File: config.mk
export PLATFORM = ihp-sg13g2
export DESIGN_NAME = ps2_kbd_encoder
export DESIGN_NICKNAME = d
export VERILOG_FILES = /design/src/rtl/ps2_kbd_encoder.sv
export SDC_FILE = /design/constraint.sdc
export NUM_CORES = 1
export LEC_CHECK = 0
export ABC_AREA = 1
export BUFFER_PORTS_ARGS = -buffer_cell sg13g2_buf_4
export CORE_UTILIZATION = 66
export DETAILED_ROUTE_END_ITERATION = 12
export PLACE_DENSITY = 0.87
export SYNTH_ARGS = -nofsm -noshare
export SYNTH_HDL_FRONTEND = slang
export SYNTH_SLANG_ARGS = --single-unit
File: constraint.sdc
create_clock -name clk -period 4.35 [get_ports clk]
set_clock_uncertainty 0.2 [all_clocks]
set_input_delay 0.435 -clock clk [delete_from_list [all_inputs] [get_ports clk]]
set_output_delay 0.435 -clock clk [all_outputs]
set_load 0.02 [all_outputs]
File: src/rtl/ps2_kbd_encoder.sv
// PS/2 keyboard device emulator: joystick bit changes become set-2 make/break frames on
// open-drain clock/data. Define KBD_TYPEMATIC_EN to auto-repeat the last held key.
module ps2_kbd_encoder #(
    parameter int CLK_DIV  = 1000,
    parameter int GAP_CYC  = 2000,
    parameter int INH_HOLD = 2000
`ifdef KBD_TYPEMATIC_EN
    ,
    parameter int TM_DELAY = 12000000,
    parameter int TM_RATE  = 2400000
`endif
) (
    input  logic       clk,
    input  logic       reset_n,
    input  logic [7:0] joystick,
    input  logic       ps2_clk_in,
    output logic       ps2_clk_out,
    output logic       ps2_data_out,
    output logic       busy,
    output logic       byte_sent
);

    typedef enum logic [2:0] {
        S_IDLE, S_SELECT, S_START, S_SETUP, S_LOW, S_HIGH, S_GAP, S_INHIBIT
    } state_t;

    localparam logic [31:0] DIV_LAST = 32'(CLK_DIV - 1);
    localparam logic [31:0] GAP_LAST = 32'(GAP_CYC - 1);
    localparam logic [31:0] INH_LAST = 32'(INH_HOLD - 1);
    localparam logic [3:0]  STOP_BIT = 4'd10;

    state_t      state_q, state_d;
    logic [7:0]  reported_q;
    logic [2:0]  key_q;
    logic        tgt_q;
    logic [23:0] list_q;
    logic [1:0]  len_q;
    logic [1:0]  idx_q;
    logic [3:0]  bit_q;
    logic [31:0] cnt_q;
    logic        byte_sent_q;

    logic [7:0]  diff;
    logic [2:0]  sel_key;
    logic        sel_tgt;
    logic        sel_valid;
    logic [7:0]  sel_code;
    logic        div_done, gap_done, inh_done, last_entry;
    logic        tm_fire;
    logic [7:0]  cur_byte;
    logic        frame_bit;

`ifdef KBD_TYPEMATIC_EN
    logic [2:0]  tm_key_q;
    logic        tm_valid_q;
    logic        tm_first_q;
    logic [31:0] tm_cnt_q;
`endif

    function automatic logic [7:0] key_code(input logic [2:0] k);
        case (k)
            3'd0:    return 8'h29;
            3'd1:    return 8'h16;
            3'd2:    return 8'h1E;
            3'd3:    return 8'h76;
            3'd4:    return 8'h75;
            3'd5:    return 8'h72;
            3'd6:    return 8'h6B;
            default: return 8'h74;
        endcase
    endfunction

    // Lowest changed bit wins; with nothing pending the repeat key (if any) is chosen.
    always_comb begin
        // NOTE: every combinational output gets a default first so no latch is inferred.
        diff    = joystick ^ reported_q;
        sel_key = '0;
        for (int i = 7; i >= 0; i--) begin
            if (diff[i]) sel_key = 3'(i);
        end
        sel_valid = (diff != '0);
`ifdef KBD_TYPEMATIC_EN
        if (diff == '0) begin
            sel_key   = tm_key_q;
            sel_valid = tm_valid_q;
        end
`endif
        sel_tgt  = joystick[sel_key];
        sel_code = key_code(sel_key);
    end

    always_comb begin
        div_done   = (cnt_q == DIV_LAST);
        gap_done   = (cnt_q == GAP_LAST);
        inh_done   = ps2_clk_in && (cnt_q == INH_LAST);
        last_entry = (idx_q == (len_q - 2'd1));
        case (idx_q)
            2'd0:    cur_byte = list_q[7:0];
            2'd1:    cur_byte = list_q[15:8];
            default: cur_byte = list_q[23:16];
        endcase
        case (bit_q)
            4'd0:    frame_bit = 1'b0;
            4'd9:    frame_bit = ~^cur_byte;
            4'd10:   frame_bit = 1'b1;
            default: frame_bit = cur_byte[3'(bit_q - 4'd1)];
        endcase
    end

    always_ff @(posedge clk or negedge reset_n) begin
        if (!reset_n) begin
            state_q <= S_IDLE;
        end else begin
            // NOTE: sequential state uses non-blocking assignments so every register
            // samples pre-edge values regardless of process ordering.
            state_q <= state_d;
        end
    end

    always_comb begin
        state_d = state_q;
        case (state_q)
            S_IDLE:    if (diff != '0 || tm_fire) state_d = S_SELECT;
            S_SELECT:  state_d = sel_valid ? S_START : S_IDLE;
            S_START:   state_d = ps2_clk_in ? S_SETUP : S_INHIBIT;
            S_SETUP: begin
                if (!ps2_clk_in)   state_d = S_INHIBIT;
                else if (div_done) state_d = S_LOW;
            end
            S_LOW:     if (div_done) state_d = (bit_q == STOP_BIT) ? S_GAP : S_HIGH;
            S_HIGH: begin
                if (!ps2_clk_in)   state_d = S_INHIBIT;
                else if (div_done) state_d = S_SETUP;
            end
            S_GAP:     if (gap_done) state_d = last_entry ? S_IDLE : S_START;
            S_INHIBIT: if (inh_done) state_d = S_SETUP;
            default:   state_d = S_IDLE;
        endcase
    end

    always_comb begin
        ps2_clk_out  = 1'b1;
        ps2_data_out = 1'b1;
        busy         = (state_q != S_IDLE);
        byte_sent    = byte_sent_q;
        case (state_q)
            S_SETUP, S_HIGH: ps2_data_out = frame_bit;
            S_LOW: begin
                ps2_clk_out  = 1'b0;
                ps2_data_out = frame_bit;
            end
            default: ;
        endcase
    end

    always_ff @(posedge clk or negedge reset_n) begin
        if (!reset_n) begin
            reported_q  <= '0;
            key_q       <= '0;
            tgt_q       <= 1'b0;
            list_q      <= '0;
            len_q       <= '0;
            idx_q       <= '0;
            bit_q       <= '0;
            cnt_q       <= '0;
            byte_sent_q <= 1'b0;
        end else begin
            byte_sent_q <= (state_q == S_LOW) && div_done && (bit_q == STOP_BIT);

            // The inhibit counter measures a continuous high stretch, so any low restarts it.
            if (state_d != state_q || (state_q == S_INHIBIT && !ps2_clk_in))
                cnt_q <= '0;
            else
                cnt_q <= cnt_q + 32'd1;

            if (state_q == S_START || state_q == S_INHIBIT)
                bit_q <= '0;
            else if (state_q == S_HIGH && state_d == S_SETUP)
                bit_q <= bit_q + 4'd1;

            if (state_q == S_SELECT) begin
                key_q <= sel_key;
                tgt_q <= sel_tgt;
                idx_q <= '0;
                case ({sel_key[2], sel_tgt})
                    2'b01: begin list_q <= {16'h0000, sel_code};        len_q <= 2'd1; end
                    2'b11: begin list_q <= {8'h00, sel_code, 8'hE0};     len_q <= 2'd2; end
                    2'b00: begin list_q <= {8'h00, sel_code, 8'hF0};     len_q <= 2'd2; end
                    default: begin list_q <= {sel_code, 8'hF0, 8'hE0};   len_q <= 2'd3; end
                endcase
            end

            if (state_q == S_GAP && gap_done) begin
                if (last_entry) reported_q[key_q] <= tgt_q;
                else            idx_q <= idx_q + 2'd1;
            end
        end
    end

`ifdef KBD_TYPEMATIC_EN
    always_comb begin
        tm_fire = (state_q == S_IDLE) && tm_valid_q && (diff == '0) &&
                  (tm_cnt_q == (tm_first_q ? 32'(TM_DELAY - 1) : 32'(TM_RATE - 1)));
    end

    // A finished make arms the repeat; a finished break or a different key disarms/rearms it.
    always_ff @(posedge clk or negedge reset_n) begin
        if (!reset_n) begin
            tm_key_q   <= '0;
            tm_valid_q <= 1'b0;
            tm_first_q <= 1'b0;
            tm_cnt_q   <= '0;
        end else begin
            if (state_q == S_GAP && gap_done && last_entry) begin
                tm_valid_q <= tgt_q;
                tm_first_q <= !(tm_valid_q && tm_key_q == key_q);
                tm_key_q   <= key_q;
            end
            if (state_q != S_IDLE || diff != '0)
                tm_cnt_q <= '0;
            else if (tm_valid_q)
                tm_cnt_q <= tm_cnt_q + 32'd1;
        end
    end
`else
    always_comb tm_fire = 1'b0;
`endif

endmodule

File: ihp-sg13g2_excerpts/config.mk
# Excerpt of ihp-sg13g2/config.mk
# A value set with ?= is a default, which the design's own settings replace.
export DONT_USE_CELLS += \
sg13g2_lgcp_1 \
sg13g2_sighold \
sg13g2_slgcp_1 \
sg13g2_dfrbp_2
export IO_PLACER_V ?= Metal2
export IO_PLACER_H ?= Metal3
export CORE_MARGIN ?= 17.5
export PLACE_DENSITY ?= 0.65
export MIN_ROUTING_LAYER    ?= Metal2
export MAX_ROUTING_LAYER    ?= Metal5
File: ihp-sg13g2_excerpts/tech.lef
# Excerpt of ihp-sg13g2/lef/sg13g2_tech.lef
LAYER Metal1
  TYPE ROUTING ;
  DIRECTION HORIZONTAL ;
  PITCH 0.42 ;
  WIDTH 0.16 ;
END Metal1
LAYER Metal2
  TYPE ROUTING ;
  DIRECTION VERTICAL ;
  PITCH 0.48 ;
  WIDTH 0.20 ;
END Metal2
LAYER Metal3
  TYPE ROUTING ;
  DIRECTION HORIZONTAL ;
  PITCH 0.42 ;
  WIDTH 0.20 ;
END Metal3
LAYER Metal4
  TYPE ROUTING ;
  DIRECTION VERTICAL ;
  PITCH 0.48 ;
  WIDTH 0.20 ;
END Metal4
LAYER Metal5
  TYPE ROUTING ;
  DIRECTION HORIZONTAL ;
  PITCH 0.42 ;
  WIDTH 0.20 ;
END Metal5
# Excerpt of ihp-sg13g2/lef/sg13g2_stdcell.lef
SITE CoreSite
  CLASS CORE ;
  SIZE 0.48 BY 3.78 ;
END CoreSite
File: ihp-sg13g2_excerpts/setRC.tcl
# Excerpt of ihp-sg13g2/setRC.tcl
# kohm/um and pF/um, for estimates until the routed wires are extracted.
set_layer_rc -layer Metal2 -resistance 2.53519E-03 -capacitance 1.69121E-04
set_layer_rc -layer Metal3 -resistance 1.54329E-03 -capacitance 1.82832E-04
set_layer_rc -layer Metal4 -resistance 6.31424E-04 -capacitance 1.66454E-04
set_layer_rc -layer Metal5 -resistance 6.84051E-04 -capacitance 8.57431E-05
set_wire_rc -signal -resistance 2.07259E-03 -capacitance 1.73072E-04
set_wire_rc -clock -resistance 2.48603E-03 -capacitance 1.44812E-04
File: ihp-sg13g2_excerpts/cells.lib
/* Excerpt of the cell library that the flow read, with its values unchanged. It holds, for a
   selection of cell families, the type with the most total area after synthesis of run 1. It also
   covers part of the worst setup path after synthesis of run 1. Some of that path's arcs have their
   delay table, in full. Where several tables fit an arc's edges, the slowest sets its delay; tables
   that set no delay on this path are left out. Other cells, attributes and tables are omitted. */
/* ihp-sg13g2/lib/sg13g2_stdcell_typ_1p20V_25C.lib */
library (sg13g2_stdcell_typ_1p20V_25C) {
  delay_model : table_lookup;
  capacitive_load_unit (1,pf);
  leakage_power_unit : "1pW";
  time_unit : "1ns";
  voltage_unit : "1V";
  nom_temperature : 25;
  nom_voltage : 1.2;
  operating_conditions (sg13g2_stdcell_typ_1p20V_25C) {
    process : 1;
    temperature : 25;
    voltage : 1.2;
  }
  lu_table_template (TIMING_DELAY_7x7ds1) {
    variable_1 : input_net_transition;
    variable_2 : total_output_net_capacitance;
  }
  cell (sg13g2_a21oi_1) {
    area : 9.072;
    pin (Y) {
      direction : "output";
      function : "!((A1*A2)+B1)";
      timing () {
        related_pin : "B1";
        timing_sense : negative_unate;
        timing_type : combinational;
        when : "(A1 * !A2)";
        cell_rise (TIMING_DELAY_7x7ds1) {
          index_1 ("0.0186, 0.0966, 0.174, 0.3294, 0.6408, 1.263, 2.5074");
          index_2 ("0.001, 0.0234, 0.039, 0.0648, 0.108, 0.18, 0.3");
          values ( \
            "0.0442518, 0.177882, 0.26846, 0.41776, 0.667508, 1.08338, 1.7764", \
            "0.0714742, 0.213119, 0.303945, 0.453705, 0.703854, 1.11994, 1.81422", \
            "0.0880628, 0.246723, 0.338496, 0.488213, 0.738568, 1.15557, 1.84807", \
            "0.110441, 0.306734, 0.407092, 0.56081, 0.811394, 1.22783, 1.92065", \
            "0.141166, 0.397947, 0.520893, 0.695059, 0.958079, 1.3774, 2.0701", \
            "0.181362, 0.523613, 0.681658, 0.900786, 1.2082, 1.66193, 2.36418", \
            "0.233712, 0.687653, 0.901985, 1.1898, 1.58521, 2.13159, 2.91669" \
          );
        }
      }
    }
    pin (A1) {
      direction : "input";
      capacitance : 0.00301392;
      rise_capacitance : 0.00298592;
      fall_capacitance : 0.00304192;
    }
    pin (A2) {
      direction : "input";
      capacitance : 0.00304949;
      rise_capacitance : 0.00309582;
      fall_capacitance : 0.00300316;
    }
    pin (B1) {
      direction : "input";
      capacitance : 0.00287829;
      rise_capacitance : 0.0029488;
      fall_capacitance : 0.00280779;
    }
  }
  cell (sg13g2_dfrbpq_1) {
    area : 48.9888;
    cell_leakage_power : 510.516;
    pin (Q) {
      direction : "output";
      function : "IQ";
    }
    pin (CLK) {
      direction : "input";
      capacitance : 0.00276968;
      rise_capacitance : 0.00296935;
      fall_capacitance : 0.00253673;
    }
    pin (D) {
      direction : "input";
      capacitance : 0.00141962;
      rise_capacitance : 0.00140953;
      fall_capacitance : 0.00142972;
    }
    pin (RESET_B) {
      direction : "input";
      capacitance : 0.00508666;
      rise_capacitance : 0.00509659;
      fall_capacitance : 0.00507838;
    }
    ff (IQ,IQN) {
      clear : "RESET_B'";
      clocked_on : "CLK";
      next_state : "D";
    }
  }
  cell (sg13g2_nand2_1) {
    area : 7.2576;
    cell_leakage_power : 81.2456;
    pin (Y) {
      direction : "output";
      function : "!(A*B)";
    }
    pin (A) {
      direction : "input";
      capacitance : 0.00288593;
      rise_capacitance : 0.00292764;
      fall_capacitance : 0.00284422;
    }
    pin (B) {
      direction : "input";
      capacitance : 0.00297812;
      rise_capacitance : 0.00309603;
      fall_capacitance : 0.0028602;
    }
  }
  cell (sg13g2_nand3_1) {
    area : 9.072;
    pin (Y) {
      direction : "output";
      function : "!(A*B*C)";
      timing () {
        related_pin : "C";
        timing_sense : negative_unate;
        timing_type : combinational;
        cell_fall (TIMING_DELAY_7x7ds1) {
          index_1 ("0.0186, 0.0966, 0.174, 0.3294, 0.6408, 1.263, 2.5074");
          index_2 ("0.001, 0.0234, 0.039, 0.0648, 0.108, 0.18, 0.3");
          values ( \
            "0.0571511, 0.192513, 0.285443, 0.439264, 0.696317, 1.12471, 1.839", \
            "0.0828929, 0.223763, 0.317191, 0.471129, 0.728545, 1.15743, 1.87152", \
            "0.099889, 0.250183, 0.344842, 0.499122, 0.756678, 1.18554, 1.8998", \
            "0.123249, 0.295429, 0.395541, 0.55316, 0.811579, 1.24064, 1.95658", \
            "0.153729, 0.37037, 0.482429, 0.65214, 0.919915, 1.35218, 2.06685", \
            "0.191117, 0.4857, 0.621321, 0.817591, 1.11162, 1.56554, 2.29138", \
            "0.248953, 0.650458, 0.832689, 1.07665, 1.42319, 1.93123, 2.70611" \
          );
        }
      }
    }
    pin (A) {
      direction : "input";
      capacitance : 0.00287977;
      rise_capacitance : 0.00291574;
      fall_capacitance : 0.0028438;
    }
    pin (B) {
      direction : "input";
      capacitance : 0.00300949;
      rise_capacitance : 0.00311491;
      fall_capacitance : 0.00290407;
    }
    pin (C) {
      direction : "input";
      capacitance : 0.00297917;
      rise_capacitance : 0.00310025;
      fall_capacitance : 0.00285809;
    }
  }
  cell (sg13g2_nor2_1) {
    area : 7.2576;
    cell_leakage_power : 82.9235;
    pin (Y) {
      direction : "output";
      function : "!(A+B)";
      timing () {
        related_pin : "A";
        timing_sense : negative_unate;
        timing_type : combinational;
        cell_rise (TIMING_DELAY_7x7ds1) {
          index_1 ("0.0186, 0.0966, 0.174, 0.3294, 0.6408, 1.263, 2.5074");
          index_2 ("0.001, 0.0234, 0.039, 0.0648, 0.108, 0.18, 0.3");
          values ( \
            "0.0419479, 0.172917, 0.262696, 0.410879, 0.65908, 1.07259, 1.76256", \
            "0.0656106, 0.20404, 0.294121, 0.442904, 0.691418, 1.10509, 1.79543", \
            "0.078468, 0.231196, 0.322426, 0.471306, 0.720053, 1.13415, 1.82326", \
            "0.0942048, 0.278964, 0.376611, 0.528871, 0.778382, 1.19248, 1.88214", \
            "0.113173, 0.354733, 0.468592, 0.635964, 0.89528, 1.31255, 2.0027", \
            "0.138483, 0.462657, 0.607311, 0.806095, 1.09842, 1.54006, 2.23976", \
            "0.171975, 0.607649, 0.801928, 1.06065, 1.41535, 1.92632, 2.68189" \
          );
        }
      }
    }
    pin (A) {
      direction : "input";
      capacitance : 0.00304068;
      rise_capacitance : 0.00301218;
      fall_capacitance : 0.00306918;
    }
    pin (B) {
      direction : "input";
      capacitance : 0.00291906;
      rise_capacitance : 0.00299277;
      fall_capacitance : 0.00284534;
    }
  }
}
==> The excerpt's cells in the synthesized netlist of run 1 <==
{ "synth_cell_usage": {"columns": ["cell_type", "n", "total_area_um2"], "rows": [
  ["dfrbpq_1", 75, 3674.2],
  ["nand2_1", 109, 791.1],
  ["nor2_1", 70, 508.0],
  ["nand3_1", 41, 372.0],
  ["a21oi_1", 22, 199.6],
  ["types not in the excerpt (25)", 237, 2171.5],
  ["all cells", 554, 7716.3]
]} }

==> Slew, load and delay along the worst setup path after synthesis of run 1 <==
No wires, ideal clock.
{ "synth_launch": {"path_type": "in2reg", "port_arrival_ns": 0.4350} }
{ "synth_path_arcs": {"columns": ["cell_type", "pins", "edges", "input_slew_ns", "fanout", "load_cap_pF", "arc_delay_ns", "out_arrival_ns"], "rows": [
  ["xnor2_1", "A -> Y", "fall -> rise", 0.0000, 4, 0.0152, 0.1306, 0.5656],
  ["nand2_1", "A -> Y", "rise -> fall", 0.1552, 3, 0.0090, 0.1088, 0.6744],
  ["nor2_1", "A -> Y", "fall -> rise", 0.0847, 3, 0.0091, 0.1118, 0.7861],
  ["nand2_1", "B -> Y", "rise -> fall", 0.0980, 2, 0.0058, 0.0824, 0.8685],
  ["nand2b_1", "B -> Y", "fall -> rise", 0.0539, 1, 0.0029, 0.0442, 0.9127],
  ["nand2_1", "A -> Y", "rise -> fall", 0.0336, 1, 0.0028, 0.0424, 0.9551],
  ["a21oi_1", "B1 -> Y", "fall -> rise", 0.0340, 2, 0.0058, 0.0789, 1.0340],
  ["nand2_1", "A -> Y", "rise -> fall", 0.0776, 2, 0.0043, 0.0632, 1.0972],
  ["nand2_1", "A -> Y", "fall -> rise", 0.0473, 1, 0.0031, 0.0372, 1.1344],
  ["nand3_1", "C -> Y", "rise -> fall", 0.0305, 1, 0.0058, 0.0906, 1.2249],
  ["nor2_2", "A -> Y", "fall -> rise", 0.0780, 3, 0.0120, 0.0926, 1.3176],
  ["inv_2", "A -> Y", "rise -> fall", 0.0728, 3, 0.0204, 0.0605, 1.3781],
  ["buf_8", "A -> X", "fall -> fall", 0.0457, 10, 0.0308, 0.0865, 1.4646],
  ["nor3_1", "C -> Y", "fall -> rise", 0.0279, 1, 0.0014, 0.0616, 1.5262]
]} }
{ "synth_capture": {"t_arrival_ns": 1.5262, "required_ns": 4.0209, "slack_ns": 2.4947} }

==> results of run 1 <==
per-layer routing:
metal / track usage (%) / wire length (µm) / vias to the layer above
Metal1: - / - / 1948
Metal2: 23.53 / 6532 / 1654
Metal3: 13.84 / 5505 / 106
Metal4: 0.1140 / 516 / 3
Metal5: 0 / 25 / -
cells by family after synthesis:
family	share of synthesized area (%)
AND/OR/NAND/NOR	33.53
buffers and inverters	6.890
flip-flops	47.62
AO/OA/AOI/OAI	8.014
XOR/XNOR	3.950
synthesized netlist by cell type (8+ instances only):
master,number,area share [%]
xnor2_1,19,3.6
nor3_1,32,3.8
nand3_1,41,4.8
a22oi_1,8,1.1
nand2_1,109,10
o21ai_1,32,3.8
dfrbpq_1,75,48
a21oi_1,22,2.6
inv_1,74,5.2
nand4_1,9,1.3
nor2_1,70,6.6
placed cells by master (no fill, tap or decap), drive strengths merged, types with 8 or more instances in the layout:
| cell | netlist | layout |
|---|---|---|
| a22oi | 8 | 8 |
| o21ai | 32 | 32 |
| nand4 | 9 | 9 |
| nor2b | 12 | 12 |
| nand2b | 8 | 8 |
| nor3 | 39 | 39 |
| nor2 | 73 | 73 |
| nand3 | 41 | 41 |
| xnor2 | 19 | 19 |
| dfrbpq | 75 | 75 |
| a21oi | 22 | 22 |
| buf | 11 | 52 |
| nand2 | 114 | 114 |
| inv | 75 | 80 |
power by group through the flow:
stage	Clock [mW]	Combinational, mW	Sequential (mW)
CTS	0.463	0.0587	0.927
floorplan	0	0.0353	0.935
global placement	0	0.0557	0.935
detailed placement	0	0.0580	0.936
global route	0.494	0.0655	0.928
finish	0.456	0.0586	0.927
worst reg2reg max path, stage delays in order (launching register included):
cell and delay, ns:
dfrbpq_1 0.21, nor2_1 0.07, nand3_1 0.08, nor3_1 0.11
nor2b_2 0.22, nand3_1 0.20, a21oi_1 0.13, nand2_1 0.08
nand2_1 0.04, nand3_1 0.11, nor2_2 0.12, inv_2 0.04
buf_1 0.13, buf_1 0.17, nor3_1 0.11
state kept, by name, indices dropped and copies added, names as in the netlist:
register and count:
cnt_q 32, list_q 20, reported_q 8, bit_q 4
key_q 3, state_q 3, idx_q 2, byte_sent 1
len_q 1, tgt_q 1
cell type report:
| class | instances | area share (%) |
|---|---|---|
| inverter | 75 | 4.899 |
| clock inverter | 5 | 0.3252 |
| clock buffer | 17 | 4.682 |
| sequential | 75 | 43.90 |
| multi-input combinational | 393 | 41.95 |
| timing repair buffer | 35 | 4.249 |
worst max path at each step:
stage	startpoint	endpoint	slack, ns
3_5_place_dp	joystick[0]	cnt_q[6]	1.94
6_report	idx_q[1]	ps2_data_out	1.88
2_1_floorplan	joystick[0]	cnt_q[4]	2.49
4_1_cts	idx_q[1]	ps2_data_out	1.88
5_1_grt	idx_q[1]	ps2_data_out	1.70
3_3_place_gp	joystick[0]	cnt_q[4]	2.06
==> summary.txt, run 1 <==
Global route
  – Global-route wire length before repair: 21,450 µm
  – Largest net degree at the start of global routing: 17
  – Vias in the first global route: 3,695
  – Grt total ovfl: 0
  – GRT Util Overall: 9.089%
  – Initial antenna violation count: 0

Power and ir drop
  – Worst VDD drop: 2811 µV
  – Final Power: 1.442 mW
  – Clock power share: 31.6%
  – Comb pwr share: 4.1%
  – Power per Cell Area: 172.3 nW/µm²
  – Pleak: 235.7 nW
  – Sw Ratio: 15.16%
  – Sequential power share: 64.3%
  – Pint: 1.223 mW
  – P_sw: 218.7 µW

Hold path
  – Hold path endpoint: cnt_q[0]
  – Hold Crit Class: reg2reg
  – Hold Crit Depth: 1
  – Hold Startpoint: cnt_q[0]

Die
  – IO Pins: 15
  – Total die area: 20,490 µm²
  – Initial Util: 67.81%
  – Die H: 143.1 µm
  – Cell Rows: 28
  – Die X: 143.1 µm
  – Tap Count: 0
  – Core Box Area: 11,380 µm²

Setup path
  – Crit-path slowest cell: nor2_1
  – Critical-path cell list: buf_1, nor2_1, a22oi_1, nand2_1, nand2_1, o21ai_1, nor3_1, nor3_1, a221oi_1, o21ai_1, buf_4
  – Worst reg2reg startpoint: cnt_q[21]
  – Register-to-Register Setup Slack: 2.18 ns
  – Crit path kind: reg2out
  – Critical Path RT: 3.71 ns
  – Critical path depth in cells: 11
  – Critical path's top delay family: simple AND/OR/NAND/NOR gates
  – CP Capture Type: output pin
  – Crit path max fanout: 8
  – Crit path launch type: flip-flop
  – Cell depth of the worst flop-to-flop path: 14
  – Crit path buf inv count: 2
  – R2R Path End: cnt_q[4]
  – Arr. time, crit path: 1.83 ns
  – Slowest stage delay, CP: 0.28 ns

CTS
  – Total clock sinks: 75
  – CTS Buf Count: 17
  – CTS Hold Bufs: 0
  – CTS H-tree lvls: 4
  – Later-pin clock latency in the skew report: 0.33 ns
  – CTS clk-pin slew, worst paths: 0.03 ns
  – Post-CTS sizing: 0
  – Setup Buffers After CTS: 0
  – TritonCTS clock tree: built
  – CTS Root Cell: buf_4
  – Max Root-Sink Buffers: 2

Routing
  – Post-DR wirelength/cell: 20.97 µm
  – Via density: 6.185
  – DRC Markers: 0
  – Vias: 3,711
  – ANT nets after route: 0
  – Pre-antenna DRT Iters: 4
  – Drt initial violations: 263
  – Total Wirelength: 12,580 µm

Run status
  – Outcome: finished with violations
  – Violations in the final reports: max-fanout violations

Timing
  – Tcrit/Tclk final: 56.73%
  – Min Hold Slack: 0.08116 ns
  – Slew Limit Headroom: 87.90%
  – Fmax: 0.4052 GHz
  – Final hold vios: 0
  – Max-fanout violation count: 1
  – Worst-margin pin slew: 0.3035 ns
  – RSZ-0062 raised after global routing: false
  – Worst Setup Slack, final: 1.882 ns
  – Setup TNS: 0 ns
  – Max-slew violations: 0
  – Minimum clock period: 2.468 ns
  – Setup violators final: 0

Layout
  – Final Util: 73.55%
  – Finished Layout Cells: 600
  – Share of cells above drive strength 1: 9.000%
  – Multi-input logic area: 3511 µm²
  – Design area: 8370 µm²
  – FF/Latch Area: 3674 µm²
  – Nets: 608
  – Area added between synthesis and finish: 8.465%
  – FILL cells: 510
  – Diode count: 0

Placed design
  – DP Worst Slack: 1.941 ns
  – Final HPWL DP: 9808 µm
  – GPL Wtd Cong: 0.4994
  – Cell count after placement: 578
  – Post-DP Area: 7951 µm²
  – # port buffers: 14

Yosys
  – Synth Net Count: 565
  – Post-Synthesis Cells: 554
  – Yosys reg bits: 75
  – Ys Warns: 1
  – Prevailing post-synth register cell: dfrbpq_1
  – Seq/Total Area, Yosys: 47.62%
  – Mapped Area: 7717 µm²
  – Mapped Avg Cell Area: 13.93 µm²
  – Synth cell types: 30

Job
  – Max Cap Violations: 0
Power figures use the tool's default switching activity.
==> inputs of run 2 (changes only) <==
--- a/config.mk
+++ b/config.mk
@@ -7,9 +7,9 @@
 export LEC_CHECK = 0
 export ABC_AREA = 1
 export BUFFER_PORTS_ARGS = -buffer_cell sg13g2_buf_4
-export CORE_UTILIZATION = 66
+export CORE_UTILIZATION = 61
 export DETAILED_ROUTE_END_ITERATION = 12
-export PLACE_DENSITY = 0.87
+export PLACE_DENSITY = 0.81
 export SYNTH_ARGS = -nofsm -noshare
 export SYNTH_HDL_FRONTEND = slang
 export SYNTH_SLANG_ARGS = --single-unit
==> constraint.sdc (replaced) <==
create_clock -name clk -period 2.5 [get_ports clk]
set_clock_uncertainty 0.2 [all_clocks]
set_input_delay 0.25 -clock clk [delete_from_list [all_inputs] [get_ports clk]]
set_output_delay 0.25 -clock clk [all_outputs]
set_load 0.02 [all_outputs]
==> summary.txt, run 2 (synthesized netlist as in run 1, its figures left out) <==
Run status
  – Outcome: finished with violations (unchanged)
  – Violations in the final reports: max-fanout violations (unchanged)

Global route
  – Global-route wire length before repair: 21,060 µm (was 21,450 µm)
  – Initial antenna violation count: 0 (unchanged)
  – GRT Util Overall: 8.219% (was 9.089%)
  – Largest net degree at the start of global routing: 17 (unchanged)
  – Vias in the first global route: 3,659 (was 3,695)
  – Grt total ovfl: 0 (unchanged)

Placed design
  – GPL Wtd Cong: 0.5011 (was 0.4994)
  – Post-DP Area: 7965 µm² (was 7951 µm²)
  – # port buffers: 14 (unchanged)
  – Final HPWL DP: 9679 µm (was 9808 µm)

Die
  – Cell Rows: 29 (was 28)
  – Core Box Area: 12,260 µm² (was 11,380 µm²)
  – Tap Count: 0 (unchanged)
  – IO Pins: 15 (unchanged)
  – Total die area: 21,750 µm² (was 20,490 µm²)
  – Die X: 147.5 µm (was 143.1 µm)
  – Die H: 147.5 µm (was 143.1 µm)
  – Initial Util: 62.94% (was 67.81%)

Routing
  – Pre-antenna DRT Iters: 4 (unchanged)
  – Via density: 6.118 (was 6.185)
  – Total Wirelength: 12,420 µm (was 12,580 µm)
  – Drt initial violations: 192 (was 263)
  – ANT nets after route: 0 (unchanged)
  – Vias: 3,689 (was 3,711)
  – Post-DR wirelength/cell: 20.59 µm (was 20.97 µm)
  – DRC Markers: 0 (unchanged)
  – DR WL Metal3: 5846 µm (was 5505 µm)
  – Wl on Metal2: 6146 µm (was 6532 µm)
  – DR WL Metal4: 422 µm (was 516 µm)

Layout
  – Diode count: 0 (unchanged)
  – Design area: 8401 µm² (was 8370 µm²)
  – Multi-input logic area: 3511 µm² (unchanged)
  – Largest regs: cnt_q: 32 flops, list_q: 20 flops, reported_q: 8 flops (unchanged)
  – Most common cell after layout, fill and taps aside: nand2_1 (unchanged)
  – Commonest cells after routing, fill and taps aside: nand2_1, inv_1, dfrbpq_1 (unchanged)
  – FF/Latch Area: 3674 µm² (unchanged)
  – Nets: 611 (was 608)
  – Top reg by flops: cnt_q (unchanged)
  – Area added between synthesis and finish: 8.864% (was 8.465%)
  – Share of cells above drive strength 1: 8.955% (was 9.000%)
  – Largest register FFs: 32 (unchanged)
  – FILL cells: 622 (was 510)

Timing
  – Slew Limit Headroom: 88.25% (was 87.90%)
  – RSZ-0062 raised after global routing: false (unchanged)
  – Fmax: 0.4451 GHz
  – Minimum clock period: 2.247 ns
  – Setup violators final: 0 (unchanged)
  – Max-fanout violation count: 1 (unchanged)
  – Worst-margin pin slew: 0.2946 ns (was 0.3035 ns)
  – Tcrit/Tclk final: 89.86%
  – Max-slew violations: 0 (unchanged)
  – Setup TNS: 0 ns (unchanged)
  – Final hold vios: 0 (unchanged)
  – Min Hold Slack: 0.04512 ns (was 0.08116 ns)

Power and ir drop
  – Final Power: 2.522 mW (was 1.442 mW)
  – Pleak: 282.2 nW (was 235.7 nW)
  – Worst VDD drop: 7519 µV (was 2811 µV)
  – Power per Cell Area: 300.2 nW/µm² (was 172.3 nW/µm²)

CTS
  – Total clock sinks: 75 (unchanged)
  – TritonCTS clock tree: built (unchanged)
  – Later-pin clock latency in the skew report: 0.32 ns (was 0.33 ns)
  – CTS Hold Bufs: 1 (was 0)
  – CTS Root Cell: buf_4 (unchanged)
  – CTS H-tree lvls: 4 (unchanged)
  – CTS Buf Count: 17 (unchanged)
  – CTS clk-pin slew, worst paths: 0.03 ns (about the same)
  – Post-CTS sizing: 0 (unchanged)
  – Setup Buffers After CTS: 0 (unchanged)
  – Max Root-Sink Buffers: 2 (unchanged)

Setup path
  – CP Launch Point: idx_q[1] (unchanged)
  – Slowest stage delay, CP: 0.23 ns (was 0.28 ns)
  – Cell depth of the worst flop-to-flop path: 14 (unchanged)
  – Critical Path RT: 2.05 ns (was 3.71 ns)
  – Crit path launch type: flip-flop (unchanged)
  – CP Capture Type: output pin (unchanged)
  – Crit path kind: reg2out (unchanged)
  – Crit path max fanout: 8 (unchanged)
  – Arr. time, crit path: 1.80 ns (was 1.83 ns)
  – Crit-path slowest cell: dfrbpq_1 (was nor2_1)
  – Critical-path cell list: buf_1, nor2_1, a22oi_1, nand2_1, nand2_1, o21ai_1, nor3_1, nor3_1, a221oi_1, o21ai_1, buf_4 (unchanged)
  – Worst reg2reg startpoint: cnt_q[0] (was cnt_q[21])

Job
  – Max Cap Violations: 0 (unchanged)

Hold path
  – Hold Startpoint: joystick[0] (was cnt_q[0])
  – Hold Crit Class: in2reg (was reg2reg)
  – Hold Crit Depth: 4 (was 1)
## run 2: worst paths after layout
kind	slack [ns]	to
worst max-delay path	0.25	ps2_data_out
worst min-delay path	0.05	list_q[4]
worst max register to register	0.37	cnt_q[1]
worst min register to register	0.09	cnt_q[9]
max in group asynchronous	1.10	state_q[2]
min in group asynchronous	0.30	list_q[13]
## run 2: final cells by class
| type | instances | share of cell area [%] |
|---|---|---|
| Clock buffer | 17 | 4.665 |
| Inverter | 75 | 4.881 |
| Timing Repair Buffer | 38 | 4.600 |
| Multi-Input combinational cell | 393 | 41.79 |
| Clock inverter | 5 | 0.3240 |
| Sequential cell | 75 | 43.74 |
## run 2: per-layer routing
layer / track usage [%] / part of all wire (%) / vias up
Metal5: 0 / 0 / -
Metal4: 0 / 3.4 / 0
Metal3: 13.62 / 47 / 70
Metal2: 19.96 / 50 / 1670
Metal1: - / - / 1949
## run 2: critical path, delay by kind of cell, from the launching register on
kind	cells	cell delay (ns)
flops	1	0.23
buf+inv	2	0.28
compound gates	4	0.45
simple gates	5	0.51
## run 2: report_power, final
group,total [mW],internal [mW],switching [mW]
clock,0.806,0.487,0.319
sequential,1.61,1.60,0.0101
combinational,0.103,0.0394,0.0636
total,2.52,2.13,0.392
## run 2: stage by stage
step	util, %	cells	setup WS, ns
after floorplan	-	554	0.8297
after global placement	64.97	580	0.4428
after detailed placement	64.97	580	0.3029
after CTS	68.52	603	0.2228
after global routing	68.52	603	0.05991
final	68.52	603	0.2534
==> inputs of run 3 (changes only) <==
==> constraint.sdc (replaced) <==
create_clock -name clk -period 2.25 [get_ports clk]
set_clock_uncertainty 0.2 [all_clocks]
set_input_delay 0.225 -clock clk [delete_from_list [all_inputs] [get_ports clk]]
set_output_delay 0.225 -clock clk [all_outputs]
set_load 0.02 [all_outputs]
==> summary.txt, run 3 (synthesized netlist as in run 1, its figures left out) <==
Die
  – Tap Count: 0 (unchanged)
  – Cell Rows: 29 (unchanged)
  – Initial Util: 62.94% (unchanged)
  – Die H: 147.5 µm (unchanged)
  – IO Pins: 15 (unchanged)
  – Total die area: 21,750 µm² (unchanged)
  – Die X: 147.5 µm (unchanged)
  – Core Box Area: 12,260 µm² (unchanged)

Routing
  – Pre-antenna DRT Iters: 4 (unchanged)
  – DRC Markers: 0 (unchanged)
  – ANT nets after route: 0 (unchanged)
  – Post-DR wirelength/cell: 20.83 µm (was 20.59 µm)
  – Total Wirelength: 12,600 µm (was 12,420 µm)
  – Via density: 6.091 (was 6.118)
  – Drt initial violations: 199 (was 192)
  – Vias: 3,685 (was 3,689)

Placed design
  – DP Worst Slack: 0.1908 ns (was 0.3029 ns)
  – Final HPWL DP: 9733 µm (was 9679 µm)
  – GPL Wtd Cong: 0.5007 (was 0.5011)
  – # port buffers: 14 (unchanged)

Timing
  – RSZ-0062 raised after global routing: false (unchanged)
  – Setup violators final: 0 (unchanged)
  – Fmax: 0.5009 GHz
  – Setup TNS: 0 ns (unchanged)
  – Tcrit/Tclk final: 88.72%
  – Max-fanout violation count: 1 (unchanged)
  – Final hold vios: 0 (unchanged)
  – Slew Limit Headroom: 90.33% (was 88.25%)
  – Worst-margin pin slew: 0.2424 ns (was 0.2946 ns)
  – Max-slew violations: 0 (unchanged)
  – Worst Setup Slack, final: 0.2537 ns (was 0.2534 ns)
  – Minimum clock period: 1.996 ns

Layout
  – Share of cells above drive strength 1: 9.421% (was 8.955%)
  – Multi-input logic area: 3518 µm² (was 3511 µm²)
  – FF/Latch Area: 3674 µm² (unchanged)
  – Most common cell after layout, fill and taps aside: nand2_1 (unchanged)
  – Nets: 613 (was 611)
  – Diode count: 0 (unchanged)
  – Largest register FFs: 32 (unchanged)
  – FILL cells: 609 (was 622)
  – Top reg by flops: cnt_q (unchanged)
  – Area added between synthesis and finish: 9.288% (was 8.864%)
  – Largest regs: cnt_q: 32 flops, list_q: 20 flops, reported_q: 8 flops (unchanged)
  – Commonest cells after routing, fill and taps aside: nand2_1, inv_1, dfrbpq_1 (unchanged)

Setup path
  – Crit path kind: reg2reg (was reg2out)
  – Arr. time, crit path: 1.99 ns (was 1.80 ns)
  – Register-to-Register Setup Slack: 0.25 ns (was 0.37 ns)
  – Crit path max fanout: 7 (was 8)
  – CP most frequent cell: nand3_1
  – Critical Path RT: 2.24 ns (was 2.05 ns)
  – Crit-path slowest cell: dfrbpq_1 (unchanged)
  – Crit path buf inv count: 2 (unchanged)
  – Critical-path cell list: nor2_1, nand3_1, nor3_1, nor2b_2, nand3_1, a21oi_1, nand2_1, nand2_1, nand3_1, nor2_2, inv_2, buf_1, nor3_1 (was buf_1, nor2_1, a22oi_1, nand2_1, nand2_1, o21ai_1, nor3_1, nor3_1, a221oi_1, o21ai_1, buf_4)
  – Slowest stage delay, CP: 0.21 ns (was 0.23 ns)
  – Critical path's top delay family: simple AND/OR/NAND/NOR gates (unchanged)
  – Crit path launch type: flip-flop (unchanged)
  – CP Capture Type: flip-flop (was output pin)

Global route
  – Largest net degree at the start of global routing: 17 (unchanged)
  – Initial antenna violation count: 0 (unchanged)
  – GRT Util Overall: 8.366% (was 8.219%)
  – Global-route wire length before repair: 21,420 µm (was 21,060 µm)
  – Grt total ovfl: 0 (unchanged)
  – Vias in the first global route: 3,728 (was 3,659)

CTS
  – CTS Buf Count: 17 (unchanged)
  – Total clock sinks: 75 (unchanged)
  – TritonCTS clock tree: built (unchanged)
  – CTS Root Cell: buf_4 (unchanged)
  – CTS H-tree lvls: 4 (unchanged)
  – CTS clk-pin slew, worst paths: 0.03 ns (about the same)
  – Later-pin clock latency in the skew report: 0.33 ns (was 0.32 ns)
  – Max Root-Sink Buffers: 2 (unchanged)

Run status
  – Outcome: finished with violations (unchanged)
  – Violations in the final reports: max-fanout violations (unchanged)

Job
  – Max Cap Violations: 0 (unchanged)

Hold path
  – Hold Crit Class: in2reg (unchanged)

Power and ir drop
  – Worst VDD drop: 6225 µV (was 7519 µV)
  – Power per Cell Area: 331.3 nW/µm² (was 300.2 nW/µm²)
  – Pleak: 279.1 nW (was 282.2 nW)
## run 3: metrics by stage
step	utilization, %	area, µm²	std cells	hold WS (ns)	total power [mW]
final	68.79	8433	605	0.02929	2.794
after global routing	68.79	8433	605	0.002163	2.886
after CTS	68.65	8417	604	0.003148	2.812
after detailed placement	64.97	7965	580	0.07275	1.923
after global placement	64.97	7965	580	0.07006	1.918
after floorplan	-	7717	554	0.05739	1.876
## run 3: report_power, final
part,internal [mW],switching (mW)
registers,1.78,0.0113
logic,0.0450,0.0716
clock network,0.541,0.343
## run 3: per-layer routing
layer | routed length [µm] | global-route usage, % | vias to the layer above | share of wire, %
Metal2 | 6447 | 20.98 | 1657 | 51
Metal5 | 0 | 0 | - | 0
Metal1 | - | - | 1955 | -
Metal3 | 5784 | 13.36 | 73 | 46
Metal4 | 370 | 0 | 0 | 2.9
## run 3: final cells by class
class | count | area share, %
Clock buffer | 17 | 4.647
Clock inverter | 5 | 0.3227
Inverter | 75 | 4.862
Multi-Input combinational cell | 393 | 41.72
Sequential cell | 75 | 43.57
Timing Repair Buffer | 40 | 4.884
## run 3: final timing paths
kind,startpoint,to,depth (start not counted)
min reg2reg,cnt_q[0],cnt_q[0],1
max,cnt_q[21],cnt_q[5],13
max reg2reg,cnt_q[21],cnt_q[5],13
min,joystick[0],list_q[4],4
max in group asynchronous,reset_n,cnt_q[3],5
min in group asynchronous,reset_n,key_q[1],2
## run 3: what timing repair did
action,in CTS,in global routing
hold buffers,2,0
setup buffers,0,1
endpoints found under the setup margin,0,11
resized for setup,0,3
hold endpoints to repair,3,0
## run 3: worst reg2reg max path: stages, from the launching register on
cell and delay [ns]:
dfrbpq_1 0.21, nor2_1 0.07, nand3_1 0.08, nor3_1 0.11
nor2b_2 0.20, nand3_1 0.20, a21oi_1 0.13, nand2_1 0.08
nand2_1 0.04, nand3_1 0.10, nor2_2 0.11, inv_2 0.08
buf_1 0.14, nor3_1 0.11
